`src/rtl/forward_scoreboard_pkg.sv`:
```
// Shared types and helpers for the operand-forwarding scoreboard.
// The data word is kept outside the tag struct so the tag type stays
// independent of the data-width parameter.
package forward_scoreboard_pkg;

  // Architectural zero register: never a forwarding source or destination.
  localparam logic [4:0] REG_ZERO = 5'd0;

  // Per-entry bookkeeping for one in-flight write (data lives alongside).
  typedef struct packed {
    logic       valid;
    logic [4:0] rd;
    logic       ready;
  } fwd_tag_t;

  // Saturating 32-bit increment used by the stall counter.
  function automatic logic [31:0] sat_inc32(input logic [31:0] v);
    logic [31:0] r;
    if (v == 32'hFFFF_FFFF) begin
      r = v;
    end else begin
      r = v + 32'd1;
    end
    return r;
  endfunction

  // True when an entry is a live write to the (non-zero) source register.
  function automatic logic tag_hit(input fwd_tag_t t, input logic [4:0] rs);
    return (rs != REG_ZERO) && t.valid && (t.rd == rs);
  endfunction

endpackage

```
`src/rtl/forward_scoreboard_if.sv`:
```
// Bus between the core's ID/EX stage and the forwarding scoreboard.
// master = core side (drives pipeline control and operand requests),
// slave  = scoreboard side (returns forwarded operands and the stall).
interface forward_scoreboard_if #(
  parameter int XLEN  = 32,
  parameter int NREAD = 2
);
  logic                    adv;
  logic                    flush;
  logic                    ins_valid;
  logic [4:0]              ins_rd;
  logic [XLEN-1:0]         ins_data;
  logic                    ins_load;
  logic                    ld_valid;
  logic [XLEN-1:0]         ld_data;
  logic [NREAD*5-1:0]      rs;
  logic [NREAD*XLEN-1:0]   rf_data;
  logic [NREAD*XLEN-1:0]   op_data;
  logic                    stall;
  logic [31:0]             stall_cnt;

  modport master (
    output adv, flush, ins_valid, ins_rd, ins_data, ins_load,
    output ld_valid, ld_data, rs, rf_data,
    input  op_data, stall, stall_cnt
  );

  modport slave (
    input  adv, flush, ins_valid, ins_rd, ins_data, ins_load,
    input  ld_valid, ld_data, rs, rf_data,
    output op_data, stall, stall_cnt
  );
endinterface

```
`src/rtl/forward_scoreboard_port_sel.sv`:
```
// One source-operand port: picks the youngest live write to rs and either
// forwards its data or, if that write is a load still waiting for memory,
// falls back to the register file and flags a hazard. An older ready value
// must never hide a younger pending load, so the search stops at the first hit.
module forward_scoreboard_port_sel
  import forward_scoreboard_pkg::*;
#(
  parameter int XLEN  = 32,
  parameter int DEPTH = 3
) (
  input  logic [4:0]                  rs_i,
  input  logic [XLEN-1:0]             rf_data_i,
  input  fwd_tag_t [DEPTH-1:0]        tag_i,
  input  logic [DEPTH-1:0][XLEN-1:0]  data_i,
  output logic [XLEN-1:0]             op_data_o,
  output logic                        hazard_o
);

  logic found_s;

  // Youngest-first priority search plus operand mux.
  always_comb begin
    op_data_o = rf_data_i;
    hazard_o  = 1'b0;
    found_s   = 1'b0;
    for (int i = 0; i < DEPTH; i++) begin
      if (!found_s && tag_hit(tag_i[i], rs_i)) begin
        found_s = 1'b1;
        if (tag_i[i].ready) begin
          op_data_o = data_i[i];
          hazard_o  = 1'b0;
        end else begin
          op_data_o = rf_data_i;
          hazard_o  = 1'b1;
        end
      end else begin
        found_s = found_s;
      end
    end
  end

endmodule

```
`src/rtl/forward_scoreboard.sv`:
```
// Operand-forwarding scoreboard: a shadow pipeline of DEPTH in-flight writes
// (entry 0 youngest) feeding NREAD forwarding ports. Handles insertion on
// advance, load-data fill at LD_STAGE, partial flush of the youngest FLUSH_N
// entries, and a saturating count of stalled cycles.
module forward_scoreboard
  import forward_scoreboard_pkg::*;
#(
  parameter int XLEN     = 32,
  parameter int DEPTH    = 3,
  parameter int NREAD    = 2,
  parameter int LD_STAGE = 1,
  parameter int FLUSH_N  = 1
) (
  input logic                   clk,
  input logic                   rst_n,
  forward_scoreboard_if.slave   fwd_bus
);

  fwd_tag_t [DEPTH-1:0]              tag_q;
  fwd_tag_t [DEPTH-1:0]              tag_d;
  logic     [DEPTH-1:0][XLEN-1:0]    data_q;
  logic     [DEPTH-1:0][XLEN-1:0]    data_d;
  logic     [31:0]                   cnt_q;
  logic     [31:0]                   cnt_d;
  logic     [NREAD-1:0]              hazard_s;
  logic     [NREAD-1:0][XLEN-1:0]    op_s;
  logic                              stall_s;
  logic                              fill_s;

  // A returning load only lands on a live entry that is still waiting.
  assign fill_s = fwd_bus.ld_valid & tag_q[LD_STAGE].valid & ~tag_q[LD_STAGE].ready;

  // Next state: fill first, then flush, then shift, so a filled value rides
  // the shift and flushed slots move on as bubbles.
  always_comb begin
    tag_d  = tag_q;
    data_d = data_q;

    if (fill_s) begin
      tag_d[LD_STAGE].ready = 1'b1;
      data_d[LD_STAGE]      = fwd_bus.ld_data;
    end else begin
      tag_d[LD_STAGE].ready = tag_q[LD_STAGE].ready;
    end

    for (int i = 0; i < DEPTH; i++) begin
      if (fwd_bus.flush && (i < FLUSH_N)) begin
        tag_d[i].valid = 1'b0;
      end else begin
        tag_d[i].valid = tag_d[i].valid;
      end
    end

    if (fwd_bus.adv) begin
      for (int i = DEPTH - 1; i > 0; i--) begin
        tag_d[i]  = tag_d[i-1];
        data_d[i] = data_d[i-1];
      end
      tag_d[0].valid = fwd_bus.ins_valid & ~fwd_bus.flush & (fwd_bus.ins_rd != REG_ZERO);
      tag_d[0].rd    = fwd_bus.ins_rd;
      tag_d[0].ready = ~fwd_bus.ins_load;
      data_d[0]      = fwd_bus.ins_data;
    end else begin
      tag_d[0]  = tag_d[0];
      data_d[0] = data_d[0];
    end
  end

  // Count every edge that sees a stall, sticking at all-ones.
  always_comb begin
    if (stall_s) begin
      cnt_d = sat_inc32(cnt_q);
    end else begin
      cnt_d = cnt_q;
    end
  end

  // Shadow-pipeline and stall-counter state.
  always_ff @(posedge clk or negedge rst_n) begin
    if (!rst_n) begin
      tag_q  <= '0;
      data_q <= '0;
      cnt_q  <= 32'd0;
    end else begin
      tag_q  <= tag_d;
      data_q <= data_d;
      cnt_q  <= cnt_d;
    end
  end

  for (genvar p = 0; p < NREAD; p++) begin : g_port
    forward_scoreboard_port_sel #(
      .XLEN  (XLEN),
      .DEPTH (DEPTH)
    ) u_sel (
      .rs_i      (fwd_bus.rs[5*p +: 5]),
      .rf_data_i (fwd_bus.rf_data[XLEN*p +: XLEN]),
      .tag_i     (tag_q),
      .data_i    (data_q),
      .op_data_o (op_s[p]),
      .hazard_o  (hazard_s[p])
    );
  end

  assign stall_s           = |hazard_s;
  assign fwd_bus.op_data   = op_s;
  assign fwd_bus.stall     = stall_s;
  assign fwd_bus.stall_cnt = cnt_q;

endmodule

```
`src/flat_wrapper.sv`:
```
// flat-port wrapper written by rule: the top's interface ports become plain ports
module forward_scoreboard_flat import forward_scoreboard_pkg::*;
#(
  parameter int XLEN     = 32,
  parameter int DEPTH    = 3,
  parameter int NREAD    = 2,
  parameter int LD_STAGE = 1,
  parameter int FLUSH_N  = 1
)
  (clk, rst_n, fwd_bus_adv, fwd_bus_flush, fwd_bus_ins_valid, fwd_bus_ins_rd, fwd_bus_ins_data, fwd_bus_ins_load, fwd_bus_ld_valid, fwd_bus_ld_data, fwd_bus_rs, fwd_bus_rf_data, fwd_bus_op_data, fwd_bus_stall, fwd_bus_stall_cnt);
  forward_scoreboard_if #(.XLEN(XLEN), .NREAD(NREAD)) fwd_bus_i ();
  input logic clk;
  input logic rst_n;
  input wire logic [$bits(fwd_bus_i.adv)-1:0] fwd_bus_adv;
  input wire logic [$bits(fwd_bus_i.flush)-1:0] fwd_bus_flush;
  input wire logic [$bits(fwd_bus_i.ins_valid)-1:0] fwd_bus_ins_valid;
  input wire logic [$bits(fwd_bus_i.ins_rd)-1:0] fwd_bus_ins_rd;
  input wire logic [$bits(fwd_bus_i.ins_data)-1:0] fwd_bus_ins_data;
  input wire logic [$bits(fwd_bus_i.ins_load)-1:0] fwd_bus_ins_load;
  input wire logic [$bits(fwd_bus_i.ld_valid)-1:0] fwd_bus_ld_valid;
  input wire logic [$bits(fwd_bus_i.ld_data)-1:0] fwd_bus_ld_data;
  input wire logic [$bits(fwd_bus_i.rs)-1:0] fwd_bus_rs;
  input wire logic [$bits(fwd_bus_i.rf_data)-1:0] fwd_bus_rf_data;
  output wire logic [$bits(fwd_bus_i.op_data)-1:0] fwd_bus_op_data;
  output wire logic [$bits(fwd_bus_i.stall)-1:0] fwd_bus_stall;
  output wire logic [$bits(fwd_bus_i.stall_cnt)-1:0] fwd_bus_stall_cnt;
  assign fwd_bus_i.adv = fwd_bus_adv;
  assign fwd_bus_i.flush = fwd_bus_flush;
  assign fwd_bus_i.ins_valid = fwd_bus_ins_valid;
  assign fwd_bus_i.ins_rd = fwd_bus_ins_rd;
  assign fwd_bus_i.ins_data = fwd_bus_ins_data;
  assign fwd_bus_i.ins_load = fwd_bus_ins_load;
  assign fwd_bus_i.ld_valid = fwd_bus_ld_valid;
  assign fwd_bus_i.ld_data = fwd_bus_ld_data;
  assign fwd_bus_i.rs = fwd_bus_rs;
  assign fwd_bus_i.rf_data = fwd_bus_rf_data;
  assign fwd_bus_op_data = fwd_bus_i.op_data;
  assign fwd_bus_stall = fwd_bus_i.stall;
  assign fwd_bus_stall_cnt = fwd_bus_i.stall_cnt;
  forward_scoreboard #(.XLEN(XLEN), .DEPTH(DEPTH), .NREAD(NREAD), .LD_STAGE(LD_STAGE), .FLUSH_N(FLUSH_N)) u_core (.clk(clk), .rst_n(rst_n), .fwd_bus(fwd_bus_i));
endmodule
```
`config.mk`:
```
export PLATFORM = ihp-sg13g2
export DESIGN_NAME = forward_scoreboard_flat
export DESIGN_NICKNAME = d
export VERILOG_FILES = /design/src/rtl/forward_scoreboard_pkg.sv /design/src/rtl/forward_scoreboard_if.sv /design/src/rtl/forward_scoreboard_port_sel.sv /design/src/rtl/forward_scoreboard.sv /design/src/flat_wrapper.sv
export SDC_FILE = /design/constraint.sdc
export NUM_CORES = 1
export LEC_CHECK = 0
export ABC_AREA = 1
export CAP_MARGIN = 20
export CELL_PAD_IN_SITES_DETAIL_PLACEMENT = 1
export CELL_PAD_IN_SITES_GLOBAL_PLACEMENT = 1
export CORE_MARGIN = 20
export CORE_UTILIZATION = 44
export CTS_CLUSTER_SIZE = 6
export DETAILED_ROUTE_END_ITERATION = 7
export DONT_BUFFER_PORTS = 1
export GPL_ROUTABILITY_DRIVEN = 0
export HOLD_SLACK_MARGIN = 0.05
export PLACE_DENSITY = 0.76
export SYNTH_ARGS = -nofsm -noshare
export SYNTH_HDL_FRONTEND = slang
export SYNTH_HIERARCHICAL = 1
export SYNTH_SLANG_ARGS = --single-unit
```
`constraint.sdc`:
```
create_clock -name clk -period 1.65 [get_ports clk]
set_input_delay 0 -clock clk [delete_from_list [all_inputs] [get_ports clk]]
set_output_delay 0 -clock clk [all_outputs]
set_load 0.005 [all_outputs]
```
# ---- Word level (Yosys, flattened, before mapping)
# Index checks and enable logic that the tools add are counted.
dict set report word_totals {
  inputBits 150
  output_inout_bits 97
  reg_bits 149
}
dict set report op_classes {
  eq_ne 7
  addsub 1
  n_reduce_logical 25
  n_mux 31
  bitwise_logic 8
}
# operator count
set op_table {}
lappend op_table {{$mux W32} 14}
lappend op_table {{$add A32 B1 Y32 const B} 1}
lappend op_table {{$eq A32 B32 Y1 const B} 1}
lappend op_table {{$eq A5 B5 Y1} 6}
lappend op_table {{$logic_and A1 B1 Y1} 16}
lappend op_table {{$mux W1} 16}
lappend op_table {{$reduce_bool A5 Y1} 3}
lappend op_table {{$mux W7} 1}
lappend op_table {{$and A1 B1 Y1} 4}
lappend op_table {{$logic_not A1 Y1} 4}
lappend op_table {{$not A1 Y1} 4}
lappend op_table {{$reduce_and A2 Y1} 1}
lappend op_table {{$reduce_or A2 Y1} 1}

# ---- Depth between registers and ports, before layout
dict set report depth {
  ltp_word 12
  ltp_mapped 18
}

# ---- Cells and area by module
# The synthesis kept the hierarchy.
# mod area_per_inst_um2 n_inst seq_area_each_um2 cells_each
set modules_own_cells {}
lappend modules_own_cells {forward_scoreboard 11635.7 1 7299.3 593}
lappend modules_own_cells {forward_scoreboard_port_sel 4566.8 2 0.0 543}

# ---- Worst setup path after synthesis
# OpenSTA, ideal clock, no wires.
dict set report synth_timing {
  path_type {reg-to-reg}
  startpoint {reg u_core.cnt_q[0] (netlist: u_core/fwd_bus.stall_cnt[0])}
  endpoint {reg u_core.cnt_q[17] (netlist: u_core/fwd_bus.stall_cnt[17])}
  path_slack_ns 0.051
  required_time_ns 1.523
  setup_time_ns 0.127
  path_stages_with_launch 14
  path_buffers 3
  t_arrival_ns 1.472
  path_cell_list {dfrbpq_1 > nand2_2 > nor3_2 > nand4_1 > nor3_1 > nand4_1 > nor3_2 > nand4_1 > buf_2 > nand2_2 > buf_4 > buf_4 > nand2_1 > o21ai_1}
}
dict set report synth_via {
  elab_chain_cells 3
}
# item line
set synth_lines {}
lappend synth_lines {{start: declaration} forward_scoreboard.sv:23} ;# logic [31:0] cnt_q;
lappend synth_lines {{start signal: assignment} forward_scoreboard.sv:87} ;# cnt_q <= cnt_d;
lappend synth_lines {{parallel branches: the longest is 3 deep, another holds $add A32 B1 Y32} --}
# Several ways; the timed one is not identified.
# A chain may end at the register's enable or synchronous reset.

# ---- Worst setup path in the final report
dict set report layout_timing {
  startpoint {reg u_core.cnt_q[4] (netlist: u_core/fwd_bus.stall_cnt[4])}
  endpoint {reg u_core.cnt_q[22] (netlist: u_core/fwd_bus.stall_cnt[22])}
}
# The elaborated chain is that of the path after synthesis.

==> impl_metrics.yaml <==
drt:
  drt.antenna.violating_nets: 0
  drc: 0
  drtIter0Drc: 1223
  wl_per_cell_um: 37.0
  wirelength_um: 75300
  avgViaCountPerCell: 6.76
  vias: 13800
  first_pass_iters: 5
min_path:
  hp-class: "in -> reg"
  hold-path-endpoint: "u_core/data_q[32]"
  hold_path_depth: 2
  min_from: "fwd_bus_adv"
layout:
  drive_above_1_share_pct: 23.7
  area_growth_pct: 35.0
  fillers: 3190
  antenna_cells: 0
  multi_input_area_um2: 12400
  fin_nets: 2177
  seqCellArea_um2: 7330
  design_area_um2: 28000
  fin_util_pct: 61.1
worst_setup_path:
  path_class: "reg -> reg"
  rr_endpoint: "u_core/fwd_bus.stall_cnt[22]"
  crit_path_max_fanout: 3
  cp.arrival_ns: 2.18
  reg2reg_from: "u_core/fwd_bus.stall_cnt[4]"
  cp-end-kind: "flop"
  critPathLaunchType: "flop"
  worst-r2r-cell-count: 13
  rrSetupSlack_ns: -0.28
  crit_required_ns: 1.90
timing:
  setup_viol: 124
  slew_violations: 0
  layout_min_cycle_time_ns: 1.93
  slew_headroom_pct: 64.7
  period_share_pct: 117
  layout_setup_ws_ns: -0.279
  clock.fmax_mhz: 518
  drv_fanout: 4
  whs_ns: -0.0327
  fin_skew_ns: 0.0130
  rsz0062_at_grt: "true"
  finalHoldViolCount: 1
  worst_slew_pin_slew_ns: 0.885
placement:
  hpwl_um: 47600
  dpl-instance-area_um2: 21300
  io_buffers: 0
power:
  p_int_mw: 9.03
  power_density_nw_per_um2: 424
  cellLeakagePower_nw: 1120
  seqPwrFrac_pct: 46.0
  combPwrFrac_pct: 17.2
  p_switching_mw: 2.87
  switching_share_pct: 24.1
  clkPwrFrac_pct: 36.8
  fin_total_pwr_mw: 11.9
  irDropWorstVdd_mv: 16.5
cts:
  clk_pin_slew_ns: 0.03
  clk_latency_ns: 0.38
  cts_tree: "done"
  clockBufferDepth: 3
  ctsRootBufferMaster: "buf_8"
  clock-sinks: 149
  htreeDepth: 5
  cts_buffers: 49
grt:
  grt_max_degree: 150
  grt_pass1_vias: 12900
  grt_pass1_wl_um: 100000
  grt-ovfl-total: 0
  grt_usage_pct: 13.3
  grt_antenna_before_repair: 0
synth:
  syn_area_per_cell_um2: 12.4
  synth_cells: 1679
  ys_ff_latch: 149
  synth_fp_nets: 1829
  ys_seq_area_share_pct: 35.1
  yosys_warnings: 6
  ys_types: 32
  synth_area_um2: 20800
floorplanning:
  die_area_um2: 66200
  num_rows: 56
  start_util_pct: 45.2
  core-area_um2: 45900
  tap_cells: 0
  dieWidth_um: 257
  io_pins: 247
  die_height_um: 257
run:
  cap_violations: 0
run_status:
  violations: "hold timing, fanout limit, setup timing"
  status: "finished with violations"
## cells in the final DEF (no fill, tap or decap), types with 2 or more instances in the layout
cell type,count
nor3_1,61
nor2_1,153
buf_8,73
nand4_1,67
inv_2,5
xor2_1,11
inv_1,119
inv_4,5
and2_1,3
nor3_2,11
nand2_2,192
o21ai_1,115
nand2_1,212
a21oi_2,5
a21oi_1,138
dfrbpq_2,18
nor2_2,29
nor2b_1,50
dfrbpq_1,131
mux2_1,48
nand3_1,95
xnor2_1,23
nand2b_1,42
nor2b_2,24
buf_16,40
buf_1,153
dlygate4sd3_1,126
buf_4,30
and3_1,2
buf_2,48
a21o_1,2
## state kept, by name, indices dropped and copies added, names as in the netlist
signal                    flops
u_core/tag_q                 21
u_core/data_q                96
u_core/fwd_bus.stall_cnt     32
## cell families (layout without fill, tap and decap cells)
kind of cell | Yosys count | in the layout | synth area share [%]
AO/OA/AOI/OAI | 261 | 261 | 11.5
XOR/XNOR | 34 | 34 | 2.38
buffers and inverters | 242 | 599 | 8.48
flip-flops | 149 | 149 | 35.1
multiplexers | 48 | 48 | 4.19
AND/OR/NAND/NOR | 945 | 945 | 38.3
## routing by layer
| layer | wire [um] | GRT usage, % | up-vias |
|---|---|---|---|
| Metal4 | 4830 | 0.429 | 11 |
| Metal1 | - | - | 6317 |
| Metal2 | 39300 | 34.2 | 6737 |
| Metal5 | 82 | 0 | - |
| Metal3 | 31000 | 20.2 | 704 |
## cell usage after synthesis
cell | n | area share [%]
a21o_1 | 2 | 0.12
a21oi_1 | 143 | 6.2
a221oi_1 | 1 | 0.070
and2_1 | 3 | 0.13
and3_1 | 2 | 0.12
buf_1 | 84 | 2.9
buf_2 | 28 | 1.2
buf_4 | 5 | 0.35
buf_8 | 7 | 0.79
dfrbpq_1 | 149 | 35
inv_1 | 112 | 2.9
inv_2 | 4 | 0.14
inv_4 | 2 | 0.10
mux2_1 | 48 | 4.2
nand2_1 | 340 | 12
nand2_2 | 64 | 3.4
nand2b_1 | 42 | 1.8
nand2b_2 | 1 | 0.070
nand3_1 | 95 | 4.1
nand3b_1 | 1 | 0.061
nand4_1 | 67 | 3.5
nor2_1 | 169 | 5.9
nor2_2 | 13 | 0.68
nor2b_1 | 72 | 3.1
nor2b_2 | 2 | 0.12
nor3_1 | 70 | 3.1
nor3_2 | 2 | 0.16
nor4_1 | 1 | 0.052
nor4_2 | 1 | 0.10
o21ai_1 | 115 | 5.0
xnor2_1 | 23 | 1.6
xor2_1 | 11 | 0.77
## worst max-delay path: stages (launching register included)
cell	delay (ns)
dfrbpq_1	0.21
inv_1	0.07
nor3_2	0.11
buf_2	0.12
nand3_1	0.15
inv_1	0.10
nand3_1	0.12
nor2_2	0.11
nand3_1	0.15
nor4_2	0.18
nand3_1	0.18
xnor2_1	0.16
nand2b_2	0.10
nand2_2	0.05
## worst max path at each step
stage / startpoint / end / cells after the start
floorplan: u_core/fwd_bus.stall_cnt[0] / u_core/fwd_bus.stall_cnt[17] / 13
global placement: u_core/tag_q[1] / fwd_bus_op_data[14] / 11
detailed placement: u_core/fwd_bus.stall_cnt[0] / u_core/fwd_bus.stall_cnt[16] / 11
CTS: u_core/tag_q[5] / fwd_bus_stall / 11
global route: u_core/fwd_bus.stall_cnt[4] / u_core/fwd_bus.stall_cnt[22] / 13
finish: u_core/fwd_bus.stall_cnt[4] / u_core/fwd_bus.stall_cnt[22] / 13
## power by group through the flow
stage | Combinational [mW] | Sequential (mW) | Clock [mW]
after global placement | 1.35 | 5.46 | 0
after global routing | 2.22 | 5.50 | 4.54
after CTS | 1.74 | 5.45 | 4.32
after detailed placement | 1.40 | 5.47 | 0
after floorplan | 1.05 | 5.39 | 0
final | 2.04 | 5.47 | 4.38
## what timing repair did
| action | 4_1_cts | 5_1_grt |
|---|---|---|
| gates resized for setup | 120 | 306 |
| endpoints found under the setup margin | 95 | 102 |
| hold buffers | 124 | 4 |
| hold endpoints to repair | 266 | 97 |
| setup buffers | 37 | 52 |
| gates cloned | 0 | 0 |
| pin swaps | 17 | 55 |
## final cells by class
type                       count  area share [%]
multi-input combinational   1288            44.2
sequential                   149            26.1
timing repair buffer         421            21.6
clock buffer                  49            5.36
inverter                     118            2.42
clock inverter                11           0.213
## metrics by stage
stage / setup slack (ns) / setup TNS, ns / std cells
after global placement: -0.0420 / -0.382 / 1754
after floorplan: 0.0511 / 0 / 1679
final: -0.279 / -8.92 / 2036
after global routing: -0.402 / -17.50 / 2036
after detailed placement: -0.138 / -3.22 / 1754
after CTS: -0.000462 / -0.000462 / 1974
Power figures use the tool's default switching activity.
